<file path="src/rtl/mem_access_ctrl.sv">
// mem_access_ctrl: single-outstanding load/store sequencer in front of data_memory.
// Accepts one CPU request, drives memaddr/memval/memget/memset, waits out the read
// latency for loads and returns the result on a valid/ready response channel.
// Optional saturating access counters: define MEM_ACCESS_STATS_EN.
module mem_access_ctrl #(
    parameter int unsigned WORD_SIZE = 16,
    parameter int unsigned READ_LAT  = 1,
    parameter int unsigned MEM_DEPTH = 256
) (
    input  logic                 mclk,
    input  logic                 reset_n,
    input  logic                 req_valid,
    output logic                 req_ready,
    input  logic                 req_we,
    input  logic [WORD_SIZE-1:0] req_addr,
    input  logic [WORD_SIZE-1:0] req_wdata,
    output logic                 rsp_valid,
    input  logic                 rsp_ready,
    output logic [WORD_SIZE-1:0] rsp_rdata,
    output logic                 rsp_err,
    output logic [WORD_SIZE-1:0] memaddr,
    output logic [WORD_SIZE-1:0] memval,
    output logic                 memget,
    output logic                 memset,
    input  logic [WORD_SIZE-1:0] memout
`ifdef MEM_ACCESS_STATS_EN
    ,
    output logic [15:0]          ld_count,
    output logic [15:0]          st_count,
    output logic [15:0]          err_count
`endif
);

    typedef enum logic [2:0] {StIdle, StWrite, StRead, StWait, StResp} state_e;

    // One extra bit so a depth of 2**WORD_SIZE still compares correctly.
    localparam logic [WORD_SIZE:0] DepthLim = (WORD_SIZE + 1)'(MEM_DEPTH);
    // Counter reaches zero in the last memget cycle, so it starts at READ_LAT-1.
    localparam logic [2:0]         LatInit  = 3'(READ_LAT - 1);

    state_e               state_q, state_d;
    logic [2:0]           cnt_q, cnt_d;
    logic                 run_q;
    logic [WORD_SIZE-1:0] addr_q, addr_d;
    logic [WORD_SIZE-1:0] val_q, val_d;
    logic [WORD_SIZE-1:0] rdata_q, rdata_d;
    logic                 err_q, err_d;

    logic accept;
    logic addr_oor;

    assign addr_oor  = ({1'b0, req_addr} >= DepthLim);
    // run_q keeps req_ready low until the first cycle after reset is released.
    assign req_ready = run_q && (state_q == StIdle);
    assign accept    = req_valid && req_ready;

    assign rsp_valid = (state_q == StResp);
    assign rsp_rdata = rdata_q;
    assign rsp_err   = err_q;
    assign memaddr   = addr_q;
    assign memval    = val_q;
    assign memget    = (state_q == StRead) || (state_q == StWait);
    assign memset    = (state_q == StWrite);

    // Next-state logic: latch the request on accept, count out the read latency.
    always_comb begin
        state_d = state_q;
        cnt_d   = cnt_q;
        addr_d  = addr_q;
        val_d   = val_q;
        rdata_d = rdata_q;
        err_d   = err_q;
        unique case (state_q)
            StIdle: begin
                if (accept) begin
                    rdata_d = '0;
                    err_d   = addr_oor;
                    if (addr_oor) begin
                        // Never issued; memaddr/memval keep their last value.
                        state_d = StResp;
                    end else begin
                        addr_d  = req_addr;
                        val_d   = req_we ? req_wdata : '0;
                        cnt_d   = LatInit;
                        state_d = req_we ? StWrite : StRead;
                    end
                end
            end
            StWrite: state_d = StResp;
            StRead, StWait: begin
                if (cnt_q == 3'd0) begin
                    rdata_d = memout;
                    state_d = StResp;
                end else begin
                    cnt_d   = cnt_q - 3'd1;
                    state_d = StWait;
                end
            end
            StResp: begin
                if (rsp_ready) begin
                    state_d = StIdle;
                end
            end
            default: state_d = StIdle;
        endcase
    end

    // State and datapath registers with synchronous active-low reset.
    always_ff @(posedge mclk) begin
        if (!reset_n) begin
            state_q <= StIdle;
            cnt_q   <= 3'd0;
            run_q   <= 1'b0;
            addr_q  <= '0;
            val_q   <= '0;
            rdata_q <= '0;
            err_q   <= 1'b0;
        end else begin
            state_q <= state_d;
            cnt_q   <= cnt_d;
            run_q   <= 1'b1;
            addr_q  <= addr_d;
            val_q   <= val_d;
            rdata_q <= rdata_d;
            err_q   <= err_d;
        end
    end

`ifdef MEM_ACCESS_STATS_EN
    logic [15:0] ld_cnt_q, st_cnt_q, err_cnt_q;

    // Saturating per-kind request counters, bumped on the accept edge.
    always_ff @(posedge mclk) begin
        if (!reset_n) begin
            ld_cnt_q  <= 16'd0;
            st_cnt_q  <= 16'd0;
            err_cnt_q <= 16'd0;
        end else if (accept) begin
            if (addr_oor) begin
                if (err_cnt_q != 16'hFFFF) err_cnt_q <= err_cnt_q + 16'd1;
            end else if (req_we) begin
                if (st_cnt_q != 16'hFFFF) st_cnt_q <= st_cnt_q + 16'd1;
            end else begin
                if (ld_cnt_q != 16'hFFFF) ld_cnt_q <= ld_cnt_q + 16'd1;
            end
        end
    end

    assign ld_count  = ld_cnt_q;
    assign st_count  = st_cnt_q;
    assign err_count = err_cnt_q;
`endif

endmodule

</file>
<file path="config.mk">
export PLATFORM = asap7
export DESIGN_NAME = mem_access_ctrl
export DESIGN_NICKNAME = d
export VERILOG_FILES = /design/src/rtl/mem_access_ctrl.sv
export SDC_FILE = /design/constraint.sdc
export NUM_CORES = 1
export LEC_CHECK = 0
export BUFFER_PORTS_ARGS = -buffer_cell BUFx2_ASAP7_75t_R
export CORE_UTILIZATION = 55
export CORNER = BC
export CTS_BUF_LIST = BUFx8_ASAP7_75t_R
export DETAILED_ROUTE_END_ITERATION = 6
export PLACE_DENSITY_LB_ADDON = 0.2
export SYNTH_ARGS = -nofsm -noshare
export SYNTH_HDL_FRONTEND = slang
export SYNTH_SLANG_ARGS = --single-unit
</file>
<file path="constraint.sdc">
# times in ps, capacitances in fF
create_clock -name mclk -period 260 [get_ports mclk]
set_input_delay 52 -clock mclk [delete_from_list [all_inputs] [get_ports mclk]]
set_output_delay 52 -clock mclk [all_outputs]
set_load 5 [all_outputs]
</file>
<file path="asap7_excerpts/config.mk">
# Some lines of asap7/config.mk
# The design's config.mk overrides what is set with ?=.
export DONT_USE_CELLS          = *x1p*_ASAP7* *xp*_ASAP7*
export DONT_USE_CELLS          += SDF* ICG*
export IO_PLACER_H             ?= M4
export IO_PLACER_V             ?= M5
export MIN_ROUTING_LAYER       ?= M2
export MIN_CLK_ROUTING_LAYER   ?= M4
export MAX_ROUTING_LAYER       ?= M7
</file>
<file path="asap7_excerpts/tech.lef">
# Some lines of asap7/lef/asap7_tech_1x_201209.lef
LAYER M2
  TYPE ROUTING ;
  DIRECTION HORIZONTAL ;
  WIDTH 0.018 ;
  PITCH 0.045 0.036 ;
END M2
LAYER M3
  TYPE ROUTING ;
  DIRECTION VERTICAL ;
  PITCH 0.036 ;
  WIDTH 0.018 ;
END M3
LAYER M4
  TYPE ROUTING ;
  DIRECTION HORIZONTAL ;
  PITCH 0.048 ;
  WIDTH 0.024 ;
END M4
LAYER M5
  TYPE ROUTING ;
  DIRECTION VERTICAL ;
  PITCH 0.048 ;
  WIDTH 0.024 ;
END M5
LAYER M6
  TYPE ROUTING ;
  DIRECTION HORIZONTAL ;
  PITCH 0.064 ;
  WIDTH 0.032 ;
END M6
LAYER M7
  TYPE ROUTING ;
  DIRECTION VERTICAL ;
  PITCH 0.064 ;
  WIDTH 0.032 ;
  TYPE ROUTING ;
  DIRECTION VERTICAL ;
END M7
# Some lines of asap7/lef/asap7sc7p5t_28_R_1x_220121a.lef
SITE asap7sc7p5t
  CLASS CORE ;
  SIZE 0.054 BY 0.270 ;
END asap7sc7p5t
</file>
<file path="asap7_excerpts/setRC.tcl">
# Some lines of asap7/setRC.tcl
# Resistance in kohm and capacitance in fF, per um of wire. Final timing uses extracted values instead.
set_layer_rc -layer M2 -resistance 4.62311E-02 -capacitance 1.84542E-01
set_layer_rc -layer M3 -resistance 3.63251E-02 -capacitance 1.53955E-01
set_layer_rc -layer M4 -resistance 2.03083E-02 -capacitance 1.89434E-01
set_layer_rc -layer M5 -resistance 1.93005E-02 -capacitance 1.71593E-01
set_layer_rc -layer M6 -resistance 1.18619E-02 -capacitance 1.76146E-01
set_layer_rc -layer M7 -resistance 1.25311E-02 -capacitance 1.47030E-01
set_wire_rc -signal -resistance 3.23151E-02 -capacitance 1.73323E-01
set_wire_rc -clock -resistance 5.13971E-02 -capacitance 1.44549E-01
</file>
<file path="asap7_excerpts/cells.lib">
/* Excerpt of the cell library that the flow read, with its values unchanged. Cells: for some kinds
   of gate, the type with the most instances after synthesis (run 1). Some cells of the worst setup
   path after layout (run 1) are included. Delay tables are given for some arcs of that path, cut to
   the rows and columns near its slews and loads. Units and nominal conditions, the same in each
   file, are given once. Other cells, attributes and tables are omitted. */
/* asap7/lib/NLDM/asap7sc7p5t_INVBUF_RVT_FF_nldm_220122.lib.gz */
library (asap7sc7p5t_INVBUF_RVT_FF_nldm_211120) {
  delay_model : table_lookup;
  capacitive_load_unit (1,ff);
  leakage_power_unit : "1pW";
  time_unit : "1ps";
  voltage_unit : "1V";
  nom_temperature : 0;
  nom_voltage : 0.77;
  operating_conditions (PVT_0P77V_0C) {
    process : 1;
    temperature : 0;
    voltage : 0.77;
  }
  lu_table_template (delay_template_7x7_x1) {
    variable_1 : input_net_transition;
    variable_2 : total_output_net_capacitance;
  }
  cell (BUFx2_ASAP7_75t_R) {
    area : 0.0729;
    pin (Y) {
      direction : output;
      function : "A";
      timing () {
        related_pin : "A";
        timing_sense : positive_unate;
        timing_type : combinational;
        cell_fall (delay_template_7x7_x1) {
          index_1 ("20, 40");
          index_2 ("1.44, 2.88, 5.76");
          values ( \
            "18.1586, 20.3794, 24.1683", \
            "22.9131, 25.2633, 29.1814" \
          );
        }
      }
    }
    pin (A) {
      direction : input;
      capacitance : 0.577042;
    }
  }
  cell (INVx1_ASAP7_75t_R) {
    area : 0.04374;
    leakage_power () {
      value : 32.6162;
    }
    pin (Y) {
      direction : output;
      function : "!A";
    }
    pin (A) {
      direction : input;
      capacitance : 0.683716;
    }
  }
  cell (INVx2_ASAP7_75t_R) {
    area : 0.05832;
    pin (Y) {
      direction : output;
      function : "!A";
      timing () {
        related_pin : "A";
        timing_sense : negative_unate;
        timing_type : combinational;
        cell_fall (delay_template_7x7_x1) {
          index_1 ("40, 80");
          index_2 ("5.76, 11.52");
          values ( \
            "18.3764, 26.9845", \
            "23.5895, 35.3561" \
          );
        }
      }
    }
    pin (A) {
      direction : input;
      capacitance : 1.32045;
    }
  }
}
/* asap7/lib/NLDM/asap7sc7p5t_OA_RVT_FF_nldm_211120.lib.gz */
library (asap7sc7p5t_OA_RVT_FF_nldm_211120) {
  cell (OA21x2_ASAP7_75t_R) {
    area : 0.10206;
    leakage_power () {
      value : 118.393;
    }
    pin (Y) {
      direction : output;
      function : "(A1 * B) + (A2 * B)";
    }
    pin (A1) {
      direction : input;
      capacitance : 0.618357;
    }
    pin (A2) {
      direction : input;
      capacitance : 0.64849;
    }
    pin (B) {
      direction : input;
      capacitance : 0.636321;
    }
  }
}
/* asap7/lib/NLDM/asap7sc7p5t_SIMPLE_RVT_FF_nldm_211120.lib.gz */
library (asap7sc7p5t_SIMPLE_RVT_FF_nldm_250407) {
  lu_table_template (delay_template_7x7) {
    variable_1 : input_net_transition;
    variable_2 : total_output_net_capacitance;
  }
  cell (AND3x1_ASAP7_75t_R) {
    area : 0.08748;
    cell_leakage_power : 64.4823;
    leakage_power () {
      value : 64.4823;
    }
    pin (Y) {
      direction : output;
      function : "(A * B * C)";
    }
    pin (A) {
      direction : input;
      capacitance : 0.653322;
    }
    pin (B) {
      direction : input;
      capacitance : 0.612447;
    }
    pin (C) {
      direction : input;
      capacitance : 0.645417;
    }
  }
  cell (NAND2x1_ASAP7_75t_R) {
    area : 0.08748;
    pin (Y) {
      direction : output;
      function : "(!A) + (!B)";
      timing () {
        related_pin : "B";
        timing_sense : negative_unate;
        timing_type : combinational;
        cell_rise (delay_template_7x7) {
          index_1 ("20, 40, 80, 160");
          index_2 ("1.44, 2.88, 5.76, 11.52");
          values ( \
            "12.84, 17.2648, 25.0184, 40.2995", \
            "16.99, 22.7989, 31.8865, 47.2529", \
            "23.0692, 30.6842, 42.7136, 61.0688", \
            "32.0535, 42.1948, 58.0262, 82.2779" \
          );
        }
      }
    }
    pin (A) {
      direction : input;
      capacitance : 1.07898;
    }
    pin (B) {
      direction : input;
      capacitance : 1.08055;
    }
  }
}
/* asap7/lib/NLDM/asap7sc7p5t_SEQ_RVT_FF_nldm_220123.lib */
library (asap7sc7p5t_SEQ_RVT_FF_nldm_220123) {
  lu_table_template (delay_template_7x7) {
    variable_1 : input_net_transition;
    variable_2 : total_output_net_capacitance;
  }
  cell (DFFHQNx1_ASAP7_75t_R) {
    area : 0.2916;
    leakage_power () {
      value : 150.698;
    }
    pin (QN) {
      direction : output;
      function : "IQN";
      timing () {
        related_pin : "CLK";
        timing_sense : non_unate;
        timing_type : rising_edge;
        cell_fall (delay_template_7x7) {
          index_1 ("10, 20, 40");
          index_2 ("5.76, 11.52");
          values ( \
            "51.954, 66.7169", \
            "54.6668, 69.46", \
            "58.5865, 73.3693" \
          );
        }
      }
    }
    pin (CLK) {
      direction : input;
      capacitance : 0.52201;
    }
    pin (D) {
      direction : input;
      capacitance : 0.62135;
    }
    ff (IQN,IQNN) {
      clocked_on : "CLK";
      next_state : "!D";
    }
  }
}
</file>
Word-level counts from Yosys, hierarchy flattened
Cells that the tools add are included.
{ "word_totals": {"regBits": 56, "input_bits": 53} }
{ "op_classes": {"order_cmp": 1, "n_eq_ne": 9, "n_addsub": 1, "n_mux": 15, "bitwise_logic": 1, "n_reduce_logical": 12} }
{ "op_table": {"columns": ["cell", "count"], "rows": [
  ["$mux 16", 3],
  ["$pmux 16 s2", 1],
  ["$mux 3", 7],
  ["$ge 16x9->1 const B", 1],
  ["$pmux 3 s4", 1],
  ["$ne 2x2->1 const B", 4],
  ["$eq 3x2->1 const B", 2],
  ["$logic_not 3->1", 2],
  ["$pmux 3 s2", 1],
  ["$reduce_and 3->1", 2],
  ["$reduce_and 2->1", 2],
  ["$reduce_and 4->1", 1],
  ["$eq 3x1->1 const B", 1],
  ["$eq 3x3->1 const B", 1],
  ["$sub 3x1->3 const B", 1],
  ["$logic_and 1x1->1", 2],
  ["$mux 2", 1],
  ["$ne 2x1->1 const B", 1],
  ["$reduce_bool 2->1", 1],
  ["$reduce_or 2->1", 1],
  ["$logic_or 1x1->1", 1],
  ["$mux 1", 1],
  ["$not 1->1", 1]
]} }

Longest topological paths before layout
Gate-level depths: netlist (run 1).
{ "depth": {"word_depth": 5, "ltp_mapped": 7, "depth_no_buf": 5} }

Worst setup path after synthesis (run 1)
OpenSTA, ideal clock, no wires.
{ "synth_timing": {"path_kind": "input to register", "from": "in req_addr[11]", "to": "reg addr_q[5], in the netlist memaddr[5]", "path_slack_ps": 66.3, "setup_time_ps": 15.2, "n_path_buf": 2, "path_stages": 6, "arrival_time_ps": 178.5, "required_ps": 244.8, "cell_sequence": "OR4x1 OR5x1 BUFx6f BUFx6f NAND2x1 OA211x2"} }
{ "synth_via": {"elab_chain_cells": 3} }
{ "synth_lines": {"columns": ["item", "line_no", "text"], "rows": [
  ["start, declared", "15", "input logic [WORD_SIZE-1:0] req_addr,"],
  ["$ge 16x9->1", "52", "assign addr_oor = ({1'b0, req_addr} >= DepthLim);"],
  ["$not 1->1 (no line)", null, null],
  ["$reduce_and 3->1 (no line)", null, null],
  ["end signal, assigned", "122", "addr_q <= addr_d;"],
  ["end, declared", "44", "logic [WORD_SIZE-1:0] addr_q, addr_d;"]
]} }
Every way passes these cells.
A chain may end at the register's enable or synchronous reset.

Worst setup path after layout (run 1)
{ "layout_timing": {"from": "reg state_q[2]", "to": "out memget"} }
{ "layout_via": {"elab_chain_cells": 2, "word_cells_on_any_way": 3, "classes_between": "eq/ne: 2; reduce/logical: 1"} }
{ "layout_lines": {"columns": ["item", "line_no", "text"], "rows": [
  ["start, declared", "41", "state_e state_q, state_d;"],
  ["start signal, assigned", "111", "state_q <= StIdle;"],
  ["start signal, assigned", "119", "state_q <= state_d;"],
  ["$eq 3x2->1", "62", "assign memget = (state_q == StRead) || (state_q == StWait);"],
  ["$logic_or 1x1->1 *", "62", null],
  ["end, declared", "23", "output logic memget,"]
]} }
Every way passes the cells marked *; elsewhere a longest branch is shown, timed or not.

Use of the excerpt's cells after synthesis (run 1)
{ "synth_cell_usage": {"columns": ["cell", "count", "area_um2"], "rows": [
  ["INVx1", 58, 2.537],
  ["DFFHQNx1", 56, 16.330],
  ["OA21x2", 39, 3.980],
  ["AND3x1", 33, 2.887],
  ["BUFx2", 13, 0.948],
  ["NAND2x1", 10, 0.875],
  ["INVx2", 2, 0.117],
  ["types not in the excerpt (15)", 89, 9.652],
  ["total", 300, 37.325]
]} }

Cell delays on the worst setup path of the routed design (run 1)
Loads are pin plus wire capacitance. Wire resistance can move a delay away from a plain table lookup.
{ "layout_launch": {"path_kind": "register to output", "launch_clk_at_ps": 37.8} }
{ "layout_arcs": {"columns": ["cell", "arc", "edge_in_out", "wire_delay_in_ps", "input_transition_ps", "load_fF", "arc_delay_ps"], "rows": [
  ["DFFHQNx1", "CLK to QN", "rise to fall", 0.0, 15.1, 9.72, 63.2],
  ["NAND2x1", "B to Y", "fall to rise", 0.5, 59.8, 4.76, 33.4],
  ["INVx2", "A to Y", "rise to fall", 0.5, 43.6, 10.66, 25.4],
  ["BUFx2", "A to Y", "fall to fall", 1.7, 38.5, 5.10, 27.6]
]} }
{ "layout_capture": {"arrival_time_ps": 190.7, "required_ps": 208.0, "path_slack_ps": 17.3} }

==> results of run 1 <==
-- routing by layer --
metal	global-route usage [%]	routed length (microns)	vias up
M2	18.2	267	1485
M4	3.73	82	76
M7	0	0	-
M3	17.3	332	193
M6	0	0	0
M5	4.17	64	0
M1	-	-	1175
-- power groups by stage --
stage	Sequential [uW]	Clock, uW	Combinational, uW
6_report	329	208	49.1
5_1_grt	329	216	50.9
4_1_cts	329	210	49.2
3_5_place_dp	340	0	49.0
3_3_place_gp	340	0	48.9
2_1_floorplan	338	0	32.8
-- sequential cells by signal (all words and copies together), names as in the netlist --
name and cells:
rsp_err 1, rsp_rdata 16, memval 16, run_q 1
memaddr 16, cnt_q 3, state_q 3
-- critical path, delay by kind of cell, from the launching register on --
| family | cells | cell delay [ps] |
|---|---|---|
| buffers and inverters | 2 | 53 |
| DFF | 1 | 63 |
| and+or+nand+nor | 1 | 33 |
-- stage by stage --
| step | setup slack (ps) | total power (uW) |
|---|---|---|
| 2_1_floorplan | 66.3 | 371 |
| 3_3_place_gp | 46.3 | 389 |
| 3_5_place_dp | 45.9 | 389 |
| 4_1_cts | 18.8 | 589 |
| 5_1_grt | 11.9 | 596 |
| 6_report | 17.3 | 586 |
-- how the worst max path moves through the flow --
stage	start	endpoint	slack, ps	cells after the start
after floorplan	req_addr[11]	memaddr[5]$_SDFFE_PN0P_	66	6
after global placement	req_addr[11]	cnt_q[2]$_SDFFE_PN0P_	46	6
after CTS	state_q[2]$_SDFFE_PN0P_	memget	19	3
after detailed placement	req_addr[11]	cnt_q[2]$_SDFFE_PN0P_	46	6
final	state_q[2]$_SDFFE_PN0P_	memget	17	3
after global routing	state_q[2]$_SDFFE_PN0P_	memget	12	3
-- cells in the mapped netlist (all sizes together), types with 3 or more instances --
cell type  number
OR3             4
OA21           39
INV            60
BUF            23
OA211          27
DFFHQN         56
NOR2            3
AND4           17
AND2           20
AND3           34
NAND2          10
-- cells by family (layout without fill, tap and decap cells) --
| kind of cell | count (synthesis) | in the layout | synth area share (%) |
|---|---|---|---|
| DFF | 56 | 56 | 43.7 |
| and+or+nand+nor | 93 | 93 | 23.3 |
| AOI/OAI and AO/OA | 68 | 68 | 19.9 |
| buffers and inverters | 83 | 175 | 13.0 |
-- area by class of cell --
type,count,share of cell area (%)
Multi-Input combinational cell,161,35.0
Timing Repair Buffer,107,17.1
Clock buffer,5,1.90
Clock inverter,3,1.01
Tap cell,60,3.80
Sequential cell,56,35.4
Inverter,60,5.76
==> results.cfg, run 1 <==
[floorplanning]
coreArea_sq_um = 66.5
core.rowCount = 30
ioPinCount = 106
die_width_microns = 10.2
dieArea_sq_um = 105
fp.dieH_microns = 10.2
start_util_pct = 56.1

[finish]
layout_commonest_cell = BUFx2
multi_input_area_sq_um = 16.1
utilization_pct = 69.3
fin_cells = 452
area_growth_syn_to_layout_pct = 23.5
drive_gt1_share_pct = 52.3
nets = 444
antenna_cells = 0
finalInstanceArea_sq_um = 46.1
nFillCells = 389
seqCellArea_sq_um = 16.3
final_cell_mix = BUFx2, INVx1, DFFHQNx1, OA21x2, AND3x1

[timing]
grt_setup_unrepaired = no
worst_pin_slew_ps = 97.6
tns_ps = 0
drv_slew = 0
period_minus_slack_ps = 243
setup_viol = 0
relSlewSlack_pct = 69.5
worst_hold_slack_ps = 32.7
fin_skew_ps = 2.31
finalHoldViolCount = 0
post-route-period-util_pct = 93.3
max_freq_ghz = 4.12

[placement]
placed_area_sq_um = 44.8
port_buffers = 105
dpl.hpwl_microns = 540
globalplace.congestion = 0.537
dp_cells = 444

[worst_setup_path]
critPathArrivalTime_ps = 191
setup.worst_path.start_class = flop
worstReg2RegEnd = cnt_q[2]$_SDFFE_PN0P_
crit_required_ps = 208
worstSetupEndpointType = primary output
crit_fanout = 17
path_cells = NAND2x1 > INVx2 > BUFx2
reg2reg_slack_ps = 58
crit_slowest_cell = DFFHQNx1
cpPeakStageDelay_ps = 63
critical_path_class = flop to primary output
reg2regPathDepth = 5
reg2reg_from = state_q[2]$_SDFFE_PN0P_

[logic_synthesis]
yosysTopAreaCell = DFFHQNx1
syn_inst = 300
netlist_top_cells_area = DFFHQNx1, OA21x2, OA211x2, AND3x1, INVx1
yosysTopAreaCellShare_pct = 43.8
syn_nets = 353
ys_types = 22
synth_seq_area_share_pct = 43.7
yosys_most_used_dff = DFFHQNx1
synthesis.area_sq_um = 37.3
synth.avg_cell_area_sq_um = 0.124
synth-seq-cells = 56
yosys_warnings = 1
async_flop_share_pct = 0

[global_routing]
grt_max_degree = 45
grtUsageTotal_pct = 8.84
grt_overflow = 0
first_global_vias = 2827
grt_pass1_wl_microns = 1190

[detailed_routing]
ant_nets = 0
drc_errors = 0
drt_wl_total_microns = 747
drt_iter0_drc = 67
wl_per_cell_microns = 1.65
via_per_inst = 6.48
drt_pass1_iterations = 2
vias = 2929

[clocking]
holdBufCountCts = 0
clkTransAtPathRegs_ps = 16
numCtsBuffers = 5
postCtsSetupBuffers = 0
post_cts_resized = 0
cts_tree = done
cts_root_buf = BUFx8
clock_latency_ps = 38
clock-sinks = 56
cts-htree-levels = 2
clock_path_buffers = 2

[min_path]
hold_class = primary input to flop
whs_path_depth = 2
min_from = req_addr[6]
whs_endpoint = memaddr[6]$_SDFFE_PN0P_

[job]
cap_viol_max_count = 0

[pwr]
swShare_pct = 24.1
p_sw_uw = 141
power_density_mw_per_mm2 = 12700
p_comb_share_pct = 8.4
ir_drop_v = 0.00353
p_clk_share_pct = 35.5
p_leak_uw = 0.0313
p_seq_share_pct = 56.2
cellInternalPower_uw = 444

[outcome]
outcome = finished clean
Power figures use the tool's default switching activity.
==> run 2: changes to the inputs <==
--- a/config.mk
+++ b/config.mk
@@ -6,11 +6,11 @@
 export NUM_CORES = 1
 export LEC_CHECK = 0
 export BUFFER_PORTS_ARGS = -buffer_cell BUFx2_ASAP7_75t_R
-export CORE_UTILIZATION = 55
+export CORE_UTILIZATION = 40
 export CORNER = BC
 export CTS_BUF_LIST = BUFx8_ASAP7_75t_R
 export DETAILED_ROUTE_END_ITERATION = 6
-export PLACE_DENSITY_LB_ADDON = 0.2
+export PLACE_DENSITY = 0.67
 export SYNTH_ARGS = -nofsm -noshare
 export SYNTH_HDL_FRONTEND = slang
 export SYNTH_SLANG_ARGS = --single-unit
==> run 2 against run 1 <==
Against the previous run:
- clock-buffer cell count is the same
- clock skew fell by 0.43 ps
- wire length grew 6.3%
- combinational power about the same
- non-clock buffer count did not move
- die area increased by 30%
- maximum frequency rose by 0.37%
- via count is 1.2% lower
- cell count rose by 2.2%
==> results.cfg, run 2 (synthesized netlist as in run 1, its figures left out) <==
[clocking]
cts_tree = done
cts_root_buf = BUFx8
clkTransAtPathRegs_ps = 15
clock_latency_ps = 38
postCtsSetupBuffers = 0
clock_path_buffers = 2
cts-htree-levels = 2
clock-sinks = 56
numCtsBuffers = 5
post_cts_resized = 0
holdBufCountCts = 0

[pwr]
p_clk_share_pct = 35.3
cellInternalPower_uw = 444
ir_drop_v = 0.00416
p_comb_share_pct = 8.4
p_leak_uw = 0.0313
p_sw_uw = 141
swShare_pct = 24.1
power_density_mw_per_mm2 = 12700
p_seq_share_pct = 56.3

[outcome]
outcome = finished clean

[timing]
setup_viol = 0
post-route-period-util_pct = 93.0
relSlewSlack_pct = 68.9
tns_ps = 0
drv_slew = 0
period_minus_slack_ps = 242
worst_hold_slack_ps = 33.7
finalWorstSetupSlack_ps = 18.2
grt_setup_unrepaired = no
worst_pin_slew_ps = 99.5
max_freq_ghz = 4.14
finalHoldViolCount = 0
fin_skew_ps = 1.88

[finish]
multi_input_area_sq_um = 16.1
antenna_cells = 0
utilization_pct = 50.8
nFillCells = 522
area_growth_syn_to_layout_pct = 23.7
seqCellArea_sq_um = 16.3
drive_gt1_share_pct = 52.0
final_cell_mix = BUFx2, INVx1, DFFHQNx1, OA21x2, AND3x1
layout_commonest_cell = BUFx2
nets = 444
finalInstanceArea_sq_um = 46.2

[global_routing]
grt_max_degree = 45
first_global_vias = 2807
grt_overflow = 0
grtUsageTotal_pct = 7.11
grt-busiest-layer = M2
use_m4_pct = 2.51
use_m2_pct = 15.1
grt_pass1_wl_microns = 1260
use_m3_pct = 13.6

[detailed_routing]
drt_wl_total_microns = 794
ant_nets = 0
via_per_inst = 6.26
drt_iter0_drc = 110
drc_errors = 0
vias = 2893
wl_per_cell_microns = 1.72
drt_pass1_iterations = 2

[worst_setup_path]
crit_fanout = 17
critical_path_class = flop to primary output
setup.worst_path.start_class = flop
crit_required_ps = 208
worstSetupEndpointType = primary output
critPathArrivalTime_ps = 190

[floorplanning]
ioPinCount = 106
die_width_microns = 11.7
core.rowCount = 35
start_util_pct = 41.1
dieArea_sq_um = 136
coreArea_sq_um = 90.8
fp.dieH_microns = 11.7

[placement]
placed_area_sq_um = 45.1
port_buffers = 105
dpl.hpwl_microns = 575
dp_worst_setup_slack_ps = 45.8
globalplace.congestion = 0.534

[min_path]
hold_class = primary input to flop

[job]
cap_viol_max_count = 0
## run 2: changes by cell type in the layout (fill, tap and decap cells not counted), sizes merged
cell / delta
INV: +1
CKINVDC: -1
## run 2: per-layer routing
| layer | wire, microns | part of all wire, % |
|---|---|---|
| M4 | 72 | 9.1 |
| M3 | 357 | 45 |
| M2 | 297 | 37 |
| M7 | 0 | 0 |
| M6 | 0 | 0 |
| M5 | 66 | 8.3 |
## run 2: final timing paths
| check | cells past startpoint | startpoint | slack (ps) | endpoint |
|---|---|---|---|---|
| worst max register to register | 5 | state_q[2]$_SDFFE_PN0P_ | 61 | cnt_q[2]$_SDFFE_PN0P_ |
| worst max-delay path | 3 | state_q[2]$_SDFFE_PN0P_ | 18 | memget |
| worst min-delay path | 2 | req_addr[1] | 34 | memaddr[1]$_SDFFE_PN0P_ |
| worst min register to register | 2 | memaddr[14]$_SDFFE_PN0P_ | 41 | memaddr[14]$_SDFFE_PN0P_ |
## run 2: power by group through the flow
stage | registers (uW) | logic, uW | clock network [uW]
after global routing | 329 | 51.6 | 218
after detailed placement | 340 | 49.3 | 0
after CTS | 329 | 49.5 | 209
after global placement | 340 | 49.3 | 0
after floorplan | 338 | 32.8 | 0
final | 329 | 49.3 | 206
## run 2: critical path, stage by stage, from the launching register on
cell,delay (ps)
DFFHQNx1,62
NAND2x1,33
INVx2,26
BUFx2,28
## run 2: final cells by class
class / instances / area share (%)
sequential: 56 / 35.4
multi-input combinational: 161 / 35.0
inverter: 60 / 5.75
tap: 70 / 4.42
clock buffer: 5 / 1.90
timing repair buffer: 107 / 17.1
clock inverter: 3 / 0.505
## run 2: per-stage QoR
step | std cells | total power, uW
final | 462 | 584
after global routing | 462 | 598
after CTS | 462 | 587
after detailed placement | 454 | 390
after global placement | 454 | 390
after floorplan | 300 | 371
